===== src/rtl/cd_cfg_pkg.sv =====
// Shared types and lookup tables for the clock-divider configuration master.
// Optional build macro used by cd_cfg_master: CD_CFG_AUTO_APPLY_EN.
package cd_cfg_pkg;

    typedef enum logic [2:0] {
        ST_IDLE    = 3'd0,
        ST_WR_VGA  = 3'd1,
        ST_WR_UART = 3'd2,
        ST_DONE    = 3'd3,
        ST_ERR     = 3'd4
    } cfg_state_e;

    localparam logic [7:0] DEF_ADDR_VGA  = 8'h01;
    localparam logic [7:0] DEF_ADDR_UART = 8'h02;

    // VGA pixel-clock divider limit per resolution select.
    function automatic logic [15:0] res_limit(input logic [1:0] idx);
        case (idx)
            2'd0:    res_limit = 16'd1;
            2'd1:    res_limit = 16'd0;
            2'd2:    res_limit = 16'd3;
            2'd3:    res_limit = 16'd7;
            default: res_limit = 16'd1;
        endcase
    endfunction

    // UART 16x oversampling divider limit at 100 MHz: 9600/19200/57600/115200 baud.
    function automatic logic [15:0] baud_limit(input logic [1:0] idx);
        case (idx)
            2'd0:    baud_limit = 16'd650;
            2'd1:    baud_limit = 16'd325;
            2'd2:    baud_limit = 16'd108;
            2'd3:    baud_limit = 16'd53;
            default: baud_limit = 16'd650;
        endcase
    endfunction

    function automatic logic is_write_state(input cfg_state_e s);
        is_write_state = (s == ST_WR_VGA) || (s == ST_WR_UART);
    endfunction

    function automatic logic is_busy_state(input cfg_state_e s);
        is_busy_state = (s == ST_WR_VGA) || (s == ST_WR_UART) || (s == ST_DONE);
    endfunction

endpackage


===== src/rtl/cd_cfg_timeout.sv =====
// Write-acceptance wait counter; o_expired flags the last allowed stall cycle.
module cd_cfg_timeout #(
    parameter int unsigned TIMEOUT_CYCLES = 1024
) (
    input  logic clk,
    input  logic rst_n,
    input  logic i_clear,
    input  logic i_count_en,
    output logic o_expired
);

    localparam int unsigned CW = (TIMEOUT_CYCLES > 1) ? $clog2(TIMEOUT_CYCLES) : 1;
    localparam logic [CW-1:0] LAST = CW'(TIMEOUT_CYCLES - 1);

    logic [CW-1:0] r_count;

    // Saturating stall counter, restarted on every write-state entry.
    always_ff @(posedge clk or negedge rst_n) begin
        if (!rst_n) begin
            r_count <= '0;
        end else if (i_clear) begin
            r_count <= '0;
        end else if (i_count_en && (r_count != LAST)) begin
            r_count <= r_count + CW'(1);
        end
    end

    assign o_expired = i_count_en && (r_count == LAST);

endmodule


===== src/rtl/cd_cfg_master.sv =====
// Issues the VGA then UART divider-limit writes after reset and on every apply.
// Build macro CD_CFG_AUTO_APPLY_EN: a select change seen while idle also relaunches.
module cd_cfg_master
    import cd_cfg_pkg::*;
#(
    parameter int unsigned WIDTH_CONFIG_ADDR = 8,
    parameter int unsigned WIDTH_CONFIG_DATA = 16,
    parameter logic [WIDTH_CONFIG_ADDR-1:0] ADDR_VGA  = WIDTH_CONFIG_ADDR'(DEF_ADDR_VGA),
    parameter logic [WIDTH_CONFIG_ADDR-1:0] ADDR_UART = WIDTH_CONFIG_ADDR'(DEF_ADDR_UART),
    parameter int unsigned TIMEOUT_CYCLES = 1024
) (
    input  logic                         clk,
    input  logic                         rst_n,
    input  logic [1:0]                   sel_res,
    input  logic [1:0]                   sel_baud,
    input  logic                         apply,
    output logic [WIDTH_CONFIG_ADDR-1:0] c_addr,
    output logic [WIDTH_CONFIG_DATA-1:0] c_data,
    output logic                         c_valid,
    input  logic                         c_ready,
    output logic                         busy,
    output logic                         done,
    output logic                         err
);

    cfg_state_e r_state;
    cfg_state_e w_state_next;

    logic       r_pending;
    logic       w_pending_next;
    logic       r_armed;
    logic [1:0] r_res_q;
    logic [1:0] r_baud_q;
    logic [1:0] w_res_next;
    logic [1:0] w_baud_next;
    logic       w_err_next;
    logic       w_launch;
    logic       w_sel_changed;
    logic       w_tmo_clear;
    logic       w_tmo_count_en;
    logic       w_tmo_expired;

    logic [WIDTH_CONFIG_ADDR-1:0] r_c_addr;
    logic [WIDTH_CONFIG_DATA-1:0] r_c_data;
    logic                         r_c_valid;
    logic                         r_busy;
    logic                         r_done;
    logic                         r_err;

`ifdef CD_CFG_AUTO_APPLY_EN
    assign w_sel_changed = ((r_state == ST_IDLE) || (r_state == ST_ERR)) &&
                           ({sel_res, sel_baud} != {r_res_q, r_baud_q});
`else
    assign w_sel_changed = 1'b0;
`endif

    assign w_pending_next = apply | w_sel_changed | (r_pending & ~w_launch);
    assign w_tmo_clear    = (w_state_next != r_state);
    assign w_tmo_count_en = is_write_state(r_state) && !c_ready;

    cd_cfg_timeout #(
        .TIMEOUT_CYCLES(TIMEOUT_CYCLES)
    ) u_timeout (
        .clk        (clk),
        .rst_n      (rst_n),
        .i_clear    (w_tmo_clear),
        .i_count_en (w_tmo_count_en),
        .o_expired  (w_tmo_expired)
    );

    // Next-state, latched selects and error flag.
    always_comb begin
        w_state_next = r_state;
        w_res_next   = r_res_q;
        w_baud_next  = r_baud_q;
        w_err_next   = r_err;
        w_launch     = 1'b0;
        case (r_state)
            ST_IDLE, ST_ERR: begin
                if (r_pending && r_armed) begin
                    w_launch     = 1'b1;
                    w_res_next   = sel_res;
                    w_baud_next  = sel_baud;
                    w_err_next   = 1'b0;
                    w_state_next = ST_WR_VGA;
                end else begin
                    w_state_next = r_state;
                end
            end
            ST_WR_VGA: begin
                if (c_ready) begin
                    w_state_next = ST_WR_UART;
                end else if (w_tmo_expired) begin
                    w_state_next = ST_ERR;
                    w_err_next   = 1'b1;
                end else begin
                    w_state_next = ST_WR_VGA;
                end
            end
            ST_WR_UART: begin
                if (c_ready) begin
                    w_state_next = ST_DONE;
                end else if (w_tmo_expired) begin
                    w_state_next = ST_ERR;
                    w_err_next   = 1'b1;
                end else begin
                    w_state_next = ST_WR_UART;
                end
            end
            ST_DONE: begin
                w_state_next = ST_IDLE;
            end
            default: begin
                w_state_next = ST_IDLE;
            end
        endcase
    end

    // State, pending flag and latched selects; r_armed gives one settle cycle after reset release.
    always_ff @(posedge clk or negedge rst_n) begin
        if (!rst_n) begin
            r_state   <= ST_IDLE;
            r_pending <= 1'b1;
            r_armed   <= 1'b0;
            r_res_q   <= 2'd0;
            r_baud_q  <= 2'd0;
        end else begin
            r_state   <= w_state_next;
            r_pending <= w_pending_next;
            r_armed   <= 1'b1;
            r_res_q   <= w_res_next;
            r_baud_q  <= w_baud_next;
        end
    end

    // Outputs are registered from the next state so they line up with r_state.
    always_ff @(posedge clk or negedge rst_n) begin
        if (!rst_n) begin
            r_c_valid <= 1'b0;
            r_busy    <= 1'b0;
            r_done    <= 1'b0;
            r_err     <= 1'b0;
            r_c_addr  <= '0;
            r_c_data  <= '0;
        end else begin
            r_c_valid <= is_write_state(w_state_next);
            r_busy    <= is_busy_state(w_state_next);
            r_done    <= (w_state_next == ST_DONE);
            r_err     <= w_err_next;
            if (w_state_next == ST_WR_VGA) begin
                r_c_addr <= ADDR_VGA;
                r_c_data <= WIDTH_CONFIG_DATA'(res_limit(w_res_next));
            end else if (w_state_next == ST_WR_UART) begin
                r_c_addr <= ADDR_UART;
                r_c_data <= WIDTH_CONFIG_DATA'(baud_limit(w_baud_next));
            end else begin
                r_c_addr <= r_c_addr;
                r_c_data <= r_c_data;
            end
        end
    end

    assign c_addr  = r_c_addr;
    assign c_data  = r_c_data;
    assign c_valid = r_c_valid;
    assign busy    = r_busy;
    assign done    = r_done;
    assign err     = r_err;

endmodule


===== config.mk =====
export PLATFORM = ihp-sg13g2
export DESIGN_NAME = cd_cfg_master
export DESIGN_NICKNAME = d
export VERILOG_FILES = /design/src/rtl/cd_cfg_pkg.sv /design/src/rtl/cd_cfg_timeout.sv /design/src/rtl/cd_cfg_master.sv
export SDC_FILE = /design/constraint.sdc
export NUM_CORES = 1
export LEC_CHECK = 0
export BUFFER_PORTS_ARGS = -buffer_cell sg13g2_buf_4
export CORE_MARGIN = 17
export CORE_UTILIZATION = 54
export DETAILED_ROUTE_END_ITERATION = 10
export GPL_TIMING_DRIVEN = 0
export PLACE_DENSITY = 0.88
export SYNTH_ARGS = -nofsm -noshare
export SYNTH_HDL_FRONTEND = slang
export SYNTH_HIERARCHICAL = 1
export SYNTH_SLANG_ARGS = --single-unit

===== constraint.sdc =====
create_clock -name clk -period 2 [get_ports clk]
set_input_delay 0.3 -clock clk [delete_from_list [all_inputs] [get_ports clk]]
set_output_delay 0.3 -clock clk [all_outputs]
set_load 0.005 [all_outputs]

==> impl_metrics.toml, run 1 <==
[routing]
vias_per_cell = 5.595
wl_per_cell_microns = 20.80
drt-total-wl_microns = 5346
ant_nets = 0
vias = 1438
route.detailed.drc = 0
drt-initial-drc-count = 94
first_pass_iters = 4

[pwr]
p_leak_nw = 117.9
finalPower_mw = 2.273
powerDensity_mw_per_mm2 = 594.1
ir_drop_mv = 3.238

[place]
io_buffers = 23
pre_cts_ws_ns = -0.3326
place_hpwl_microns = 3861
gp_congestion = 0.4829

[clock_network]
numCtsBuffers = 9
cts_tree = "built"
htree_levels = 3
cts.clk_slew.worst_paths_ns = 0.04
root_buffer = "buf_4"
clkSinkCount = 34
cts_hold_buf = 0
clock_latency_ns = 0.21
clockBufferDepth = 2

[critical_path]
path_cells = "nor2b_2 -> nor2_1 -> nor2b_2 -> nand4_1 -> nor2_2 -> nand3_1 -> nor2_2 -> buf_2 -> nor2_1 -> a22oi_1 -> or2_1 -> buf_4 -> nand2_1 -> o21ai_1"
max_stage_delay_ns = 0.23
worst-setup-path-type = "reg -> reg"
cp_max_fo = 8
reg2reg_setup_slack_ns = 0.13
start_kind = "register"
cp.required_ns = 2.08
critPathArrivalTime_ns = 1.95
crit_path_end_kind = "register"
crit_slowest_cell = "dfrbpq_2"

[timing]
fin_worst_skew_ns = 0.003765
drv_slew = 0
finalCritPeriodShare_pct = 93.29
fmax_ghz = 0.5360
slew_headroom_pct = 90.56
tightest_slew_ns = 0.2368
finalCriticalPeriod_ns = 1.866
finalWorstSetupSlack_ns = 0.1343
holdWs_ns = 0.2047
setup_viol = 0
final-hold-violation-count = 0
drv_fanout = 0

[final_layout]
antenna_cells = 0
areaGrowthSynthToFinish_pct = 26.90
fin_nets = 261
drive_gt1_share_pct = 19.84

[synth]
yosysUniqueCellTypes = 31
avgSynthCellArea_sq_um = 16.66
synth_seq_area_share_pct = 55.24
synth_seq_cells = 34
yosysWarnings = 4
syn_inst = 181
netlist_area_sq_mm = 0.003016

[floorplan]
die_h_microns = 108.7
initial_utilization_pct = 56.43
row_count = 19
coreArea_sq_mm = 0.005343
num_tap_cells = 0
dieWidth_microns = 108.7
io_pins = 36
die_area_sq_mm = 0.01182

[run_status]
status = "complete, no violations"

[global_routing]
grt_use_total_pct = 6.244
grt_pass1_vias = 1419
grt_max_degree = 9
antenna_found_initial = 0
grt_first_pass_wirelength_microns = 8208
grt.overflow.total = 0

[min_path]
hold_class = "in -> reg"

[flow_run]
drv_cap = 0
what timing repair did:
action | 4_1_cts | 5_1_grt
gates resized for setup | 4 | 3
setup endpoints to repair | 24 | 16
setup buffers | 2 | 16
pin swaps | 2 | 5
worst max-delay path, delay by kind of cell (launching register included):
kind / cells / cell delay (ns)
AOI/OAI and AO/OA: 2 / 0.20
buffers and inverters: 2 / 0.21
and+or+nand+nor: 10 / 1.07
DFF: 1 / 0.23
layout by cell type (no fill, tap or decap), types with 4 or more instances in the layout:
cell type	instances
inv_1	16
nor2_1	16
buf_1	37
nor3_1	13
o21ai_1	11
nor2_2	4
nand2_1	9
a21oi_1	12
buf_4	35
and2_1	6
nand2b_1	6
dfrbpq_1	32
tielo	12
nand3_1	10
kinds of logic after synthesis:
group | share of synthesized area, %
xor gates and xnor gates | 0.4814
other | 0.4814
muxes | 1.865
and+or+nand+nor | 26.41
AOI/OAI and AO/OA | 9.383
DFF | 55.24
buffers and inverters | 6.137
routing by layer:
layer	track usage (%)	vias to the layer above	routed length (microns)
Metal2	16.03	623	2812
Metal1	-	776	-
Metal5	0	-	0
Metal4	0	0	178
Metal3	9.785	39	2354
registers in the layout (all words and copies together), names as in the netlist, 2 cells and up:
register,count
c_addr,2
c_data,9
r_baud_q,2
r_res_q,2
r_state,3
u_timeout/r_count,10
report_power, final:
group / internal [mW] / switching, mW / total [mW]
clock: 0.174 / 0.158 / 0.331
combinational: 0.363 / 0.294 / 0.657
sequential: 1.20 / 0.0886 / 1.29
metrics by stage:
step	instance area, sq um	setup TNS, ns	std cells	util (%)
after floorplan	3095	0	192	-
after global placement	3429	-2.391	215	64.18
after detailed placement	3495	-4.284	224	65.40
after CTS	3683	0	241	68.93
after global routing	3827	-0.2331	257	71.61
final	3827	0	257	71.61
area by class of cell:
class	count	area (sq um)
Timing Repair Buffer	50	557.0
Clock inverter	6	32.66
Tie cell	13	94.35
Fill cell	247	1517
Multi-Input combinational cell	119	1158
Clock buffer	9	130.6
Buffer	16	130.6
Sequential cell	34	1669
Inverter	10	54.43
synthesized netlist by cell type:
master	instances	area, sq um
a21o_1	1	12.70
a21oi_1	12	108.9
a221oi_1	2	29.03
a22oi_1	3	32.55
and2_1	6	54.43
and3_1	2	25.40
and4_1	1	14.52
buf_1	14	101.6
buf_4	2	29.03
dfrbpq_1	34	1666
inv_1	10	54.43
mux2_1	2	36.29
mux2_2	1	19.96
nand2_1	9	65.32
nand2b_1	6	54.43
nand3_1	10	90.72
nand3b_1	3	38.10
nand4_1	2	21.77
nor2_1	17	123.4
nor2_2	3	32.66
nor2b_1	4	36.29
nor2b_2	2	25.40
nor3_1	13	117.9
nor3_2	2	32.66
nor4_1	2	21.77
o21ai_1	11	99.79
or2_1	3	27.22
or3_2	1	14.52
tiehi	1	7.258
tielo	1	7.258
xor2_1	1	14.52
worst paths after layout:
check                            from   endpoint  cells past startpoint
setup / recovery           r_state[1]  c_data[5]                     14
hold / removal                  apply  r_pending                      2
setup reg to reg           r_state[1]  c_data[5]                     14
hold reg to reg             r_pending  r_pending                      2
max in group asynchronous       rst_n    c_valid                      4
min in group asynchronous       rst_n  c_data[7]                      3
Power figures use the tool's default switching activity.
==> run 2, diff against run 1 <==
Settings changed: CORE_ASPECT_RATIO set to 1.1, GPL_TIMING_DRIVEN 0 to not set, SYNTH_HIERARCHICAL 1 to not set.
==> impl_metrics.toml, run 2 <==
[run_status]
status = "complete, no violations"

[pwr]
p_leak_nw = 136.2
ir_drop_mv = 3.288
powerDensity_mw_per_mm2 = 629.3

[clock_network]
cts_tree = "built"
cts_hold_buf = 0
ctsResizeCount = 0
clockBufferDepth = 2
numCtsBuffers = 9
htree_levels = 3
cts_setup_buffers = 0
root_buffer = "buf_4"
cts.clk_slew.worst_paths_ns = 0.04
clock_latency_ns = 0.22
clkSinkCount = 34

[floorplan]
die_h_microns = 112.0
die_area_sq_mm = 0.01175
row_count = 20
num_tap_cells = 0
io_pins = 36
coreArea_sq_mm = 0.005334
initial_utilization_pct = 56.02
dieWidth_microns = 104.9

[final_layout]
areaGrowthSynthToFinish_pct = 16.03
mostFrequentLayoutCell = "dfrbpq_1"
largest_reg_flops = 10
largest-register = "u_timeout.r_count"
fin_nets = 220
antenna_cells = 0
drive_gt1_share_pct = 17.59
n_fill_cell = 264
final_cell_mix = "dfrbpq_1, buf_4, nand2_1"
seq_area_sq_mm = 0.001666
multi_input_area_sq_mm = 0.001114

[timing]
setup_viol = 0
fin_tns_setup_ns = 0
tightest_slew_ns = 0.3619
rsz0062_at_grt = "false"
finalCriticalPeriod_ns = 1.442
final-hold-violation-count = 0
drv_fanout = 0
fmax_ghz = 0.6937
drv_slew = 0
slew_headroom_pct = 85.57
holdWs_ns = 0.2073
finalCritPeriodShare_pct = 72.08
fin_worst_skew_ns = 0.005666

[critical_path]
r2r_end = "c_data[0]"
crit_end = "c_data[0]"
cp.required_ns = 2.10
cp_max_fo = 8
worstSetupStartpoint = "u_timeout.r_count[0]"
timing.rr.start = "u_timeout.r_count[0]"
critPathArrivalTime_ns = 1.54
crit_path_end_kind = "register"
start_kind = "register"
reg2reg_setup_slack_ns = 0.56
worst-setup-path-type = "reg -> reg"
reg2reg_depth = 6

[global_routing]
grt_pass1_vias = 1282
grt.overflow.total = 0
grt_max_degree = 9
grt_use_total_pct = 6.177
grt_first_pass_wirelength_microns = 7855
antenna_found_initial = 0

[synth]
netlist_top_cells_count = "dfrbpq_1, nand2_1, a21oi_1, buf_1, nor2_1"
synth_top_area_share_pct = 55.74
yosysUniqueCellTypes = 30
avgSynthCellArea_sq_um = 16.88
synth_seq_area_share_pct = 55.74
yosysWarnings = 1
yosysMostFrequentCell = "dfrbpq_1"
netlist_area_sq_mm = 0.002988
yosys.area.top_type = "dfrbpq_1"
syn_inst = 177
synth.area.top_cells = "dfrbpq_1, nand2_1, a21oi_1"
synth-main-ff-cell = "dfrbpq_1"
synth_seq_cells = 34

[flow_run]
drv_cap = 0

[routing]
ant_nets = 0
wl_metal2_microns = 2609
route.metal3.wl_microns = 2038
wl_per_cell_microns = 21.81
route.detailed.drc = 0
first_pass_iters = 4
vias = 1246
drt-initial-drc-count = 63
vias_per_cell = 5.769
drt-total-wl_microns = 4711
dr_wl_metal4_microns = 64

[min_path]
hold_class = "in -> reg"

[place]
gp_congestion = 0.4853
place_hpwl_microns = 3794
io_buffers = 23
[run 2: changes by cell type after synthesis, sizes merged, moves of 5 or more]
cell,change
a21oi,+5
nor2,-8
nor3,-7
nand2,+13
[run 2: cell type report]
| type | count | area share, % |
|---|---|---|
| Tie cell | 13 | 2.721 |
| Inverter | 7 | 1.099 |
| Clock inverter | 6 | 0.9419 |
| Sequential cell | 34 | 48.04 |
| Timing Repair Buffer | 31 | 11.30 |
| Multi-Input combinational cell | 116 | 32.13 |
| Clock buffer | 9 | 3.768 |
[run 2: cells by family after synthesis]
| group | synth area share (%) |
|---|---|
| AOI/OAI and AO/OA | 10.20 |
| xor gates and xnor gates | 1.943 |
| and+or+nand+nor | 21.49 |
| muxes | 3.643 |
| buffers and inverters | 6.497 |
| DFF | 55.74 |
| other | 0.4857 |
[run 2: worst min-delay path by stage]
stage                     startpoint   endpoint  depth (start not counted)
after floorplan            r_pending  r_pending                          2
after detailed placement         err        err                          2
after global placement     r_pending  r_pending                          2
after CTS                      apply  r_pending                          2
final                          apply  r_pending                          2
after global routing           apply  r_pending                          2
[run 2: power by group]
group | total (mW) | switching, mW | internal (mW)
clock network | 0.333 | 0.159 | 0.174
registers | 1.27 | 0.0847 | 1.19
logic | 0.578 | 0.277 | 0.301
total | 2.18 | 0.521 | 1.66
[run 2: worst max-delay path, cell delays in order, from the launching register on]
cell      delay [ns]
dfrbpq_1        0.22
nand3_1         0.28
nor3_2          0.17
a21o_2          0.20
buf_1           0.15
mux2_1          0.19
mux2_1          0.11
[run 2: stage by stage]
step / power (mW) / setup WS (ns) / utilization, % / instances / area [sq um]
2_1_floorplan: 1.634 / 0.8775 / - / 188 / 3068
3_3_place_gp: 1.840 / 0.6482 / 61.94 / 201 / 3304
3_5_place_dp: 1.862 / 0.5794 / 61.94 / 201 / 3304
4_1_cts: 2.195 / 0.5682 / 65.00 / 216 / 3467
5_1_grt: 2.301 / 0.4460 / 65.00 / 216 / 3467
6_report: 2.182 / 0.5584 / 65.00 / 216 / 3467
[run 2: metal layers]
| metal | track usage [%] | part of all wire [%] | vias up |
|---|---|---|---|
| Metal5 | 0 | 0 | - |
| Metal2 | 16.07 | 55 | 554 |
| Metal3 | 9.446 | 43 | 21 |
| Metal4 | 0 | 1.4 | 0 |
| Metal1 | - | - | 671 |
==> run 3, diff against run 2 <==
Clock period 2 ns to 1.4 ns, I/O delays scaled along.
==> impl_metrics.toml, run 3 (synthesis results as in run 2) <==
[clock_network]
clkSinkCount = 34
clockBufferDepth = 2
clock_latency_ns = 0.22
cts_tree = "built"
htree_levels = 3
cts_hold_buf = 0
root_buffer = "buf_4"
cts_setup_buffers = 0
cts.clk_slew.worst_paths_ns = 0.04
numCtsBuffers = 9
ctsResizeCount = 0

[global_routing]
grt_use_total_pct = 6.070
grt_first_pass_wirelength_microns = 7768
grt.overflow.total = 0
antenna_found_initial = 0
grt_pass1_vias = 1342
grt_max_degree = 9

[timing]
drv_fanout = 0
finalCriticalPeriod_ns = 1.258
finalCritPeriodShare_pct = 89.87
slew_headroom_pct = 88.18
rsz0062_at_grt = "false"
final-hold-violation-count = 0
setup_viol = 0
tightest_slew_ns = 0.2965
drv_slew = 0
fin_tns_setup_ns = 0
fmax_ghz = 0.7948
fin_worst_skew_ns = 0.005832

[routing]
vias = 1307
drt-total-wl_microns = 4685
ant_nets = 0
first_pass_iters = 4
route.detailed.drc = 0
vias_per_cell = 5.995
wl_per_cell_microns = 21.49
drt-initial-drc-count = 82

[pwr]
ir_drop_mv = 7.922
p_leak_nw = 136.5
powerDensity_mw_per_mm2 = 894.0

[run_status]
status = "complete, no violations"

[final_layout]
drive_gt1_share_pct = 17.89
antenna_cells = 0
multi_input_area_sq_mm = 0.001114
n_fill_cell = 252
fin_nets = 222
largest-register = "u_timeout.r_count"
final_cell_mix = "dfrbpq_1, buf_4, nand2_1"
areaGrowthSynthToFinish_pct = 16.58
seq_area_sq_mm = 0.001666
fin_area_sq_mm = 0.003484
mostFrequentLayoutCell = "dfrbpq_1"
largest_reg_flops = 10

[critical_path]
start_kind = "register"
crit_path_end_kind = "register"
max_stage_delay_ns = 0.22
cp_max_fo = 7
crit_slowest_cell = "dfrbpq_1"
cp.required_ns = 1.50
r2r_end = "c_data[1]"
reg2reg_setup_slack_ns = 0.14
timing.rr.start = "u_timeout.r_count[7]"
worst-setup-path-type = "reg -> reg"
path_cells = "nand3_1 -> nor3_2 -> a21o_2 -> buf_1 -> or2_1 -> a22oi_1"
critPathArrivalTime_ns = 1.36
reg2reg_depth = 6

[place]
gp_congestion = 0.4824
placed_area_sq_mm = 0.003320
place_hpwl_microns = 3642
io_buffers = 23

[floorplan]
row_count = 20
io_pins = 36
coreArea_sq_mm = 0.005334
die_h_microns = 112.0
die_area_sq_mm = 0.01175
num_tap_cells = 0
initial_utilization_pct = 56.02
dieWidth_microns = 104.9

[min_path]
hold_class = "in -> reg"
hold_start = "apply"
hold_path_end = "r_pending"
hold_depth = 2

[flow_run]
drv_cap = 0
==> run 3: per-layer routing <==
layer / up-vias / share of wire [%] / GRT usage, % / wire length (microns)
Metal1: 679 / - / - / -
Metal2: 596 / 52 / 15.78 / 2452
Metal3: 30 / 45 / 9.196 / 2109
Metal4: 2 / 2.3 / 0.1246 / 107
Metal5: - / 0.32 / 0 / 15
==> run 3: how the worst max path moves through the flow <==
stage                                    start                   end  slack [ns]  cells past startpoint
after CTS                 u_timeout.r_count[8]             c_data[4]        0.15                      6
after global placement                 c_ready  u_timeout.r_count[8]        0.18                      6
after floorplan           u_timeout.r_count[5]             c_data[0]        0.28                      5
after global routing      u_timeout.r_count[7]             c_data[1]        0.04                      6
after detailed placement               c_ready  u_timeout.r_count[8]        0.15                      6
final                     u_timeout.r_count[7]             c_data[1]        0.14                      6
==> run 3: where the power goes <==
part           switching, mW  internal, mW  total (mW)
clock                  0.224         0.248       0.472
sequential             0.113          1.69        1.81
combinational          0.399         0.436       0.835
==> run 3: cell type report <==
cell class,instances,share of cell area (%)
clock buffer,9,3.750
clock inverter,6,0.9375
inverter,7,1.094
multi-input combinational,116,31.98
sequential,34,47.81
tie,13,2.708
timing repair buffer,33,11.72
==> run 3: worst max-delay path: cells and delay by family, from the launching register on <==
| kind | cells | cell delay [ns] |
|---|---|---|
| compound gates | 2 | 0.25 |
| buf+inv | 1 | 0.17 |
| flops | 1 | 0.22 |
| simple gates | 3 | 0.51 |
==> run 3: through the flow <==
| stage | hold slack (ns) | setup WS [ns] | cells | utilization, % | power, mW |
|---|---|---|---|---|---|
| after floorplan | 0.2627 | 0.2775 | 188 | - | 2.334 |
| after global placement | 0.2747 | 0.1786 | 203 | 62.24 | 2.635 |
| after detailed placement | 0.2816 | 0.1537 | 203 | 62.24 | 2.660 |
| after CTS | 0.1030 | 0.1465 | 218 | 65.31 | 3.135 |
| after global routing | 0.09028 | 0.04161 | 218 | 65.31 | 3.294 |
| final | 0.1084 | 0.1418 | 218 | 65.31 | 3.114 |
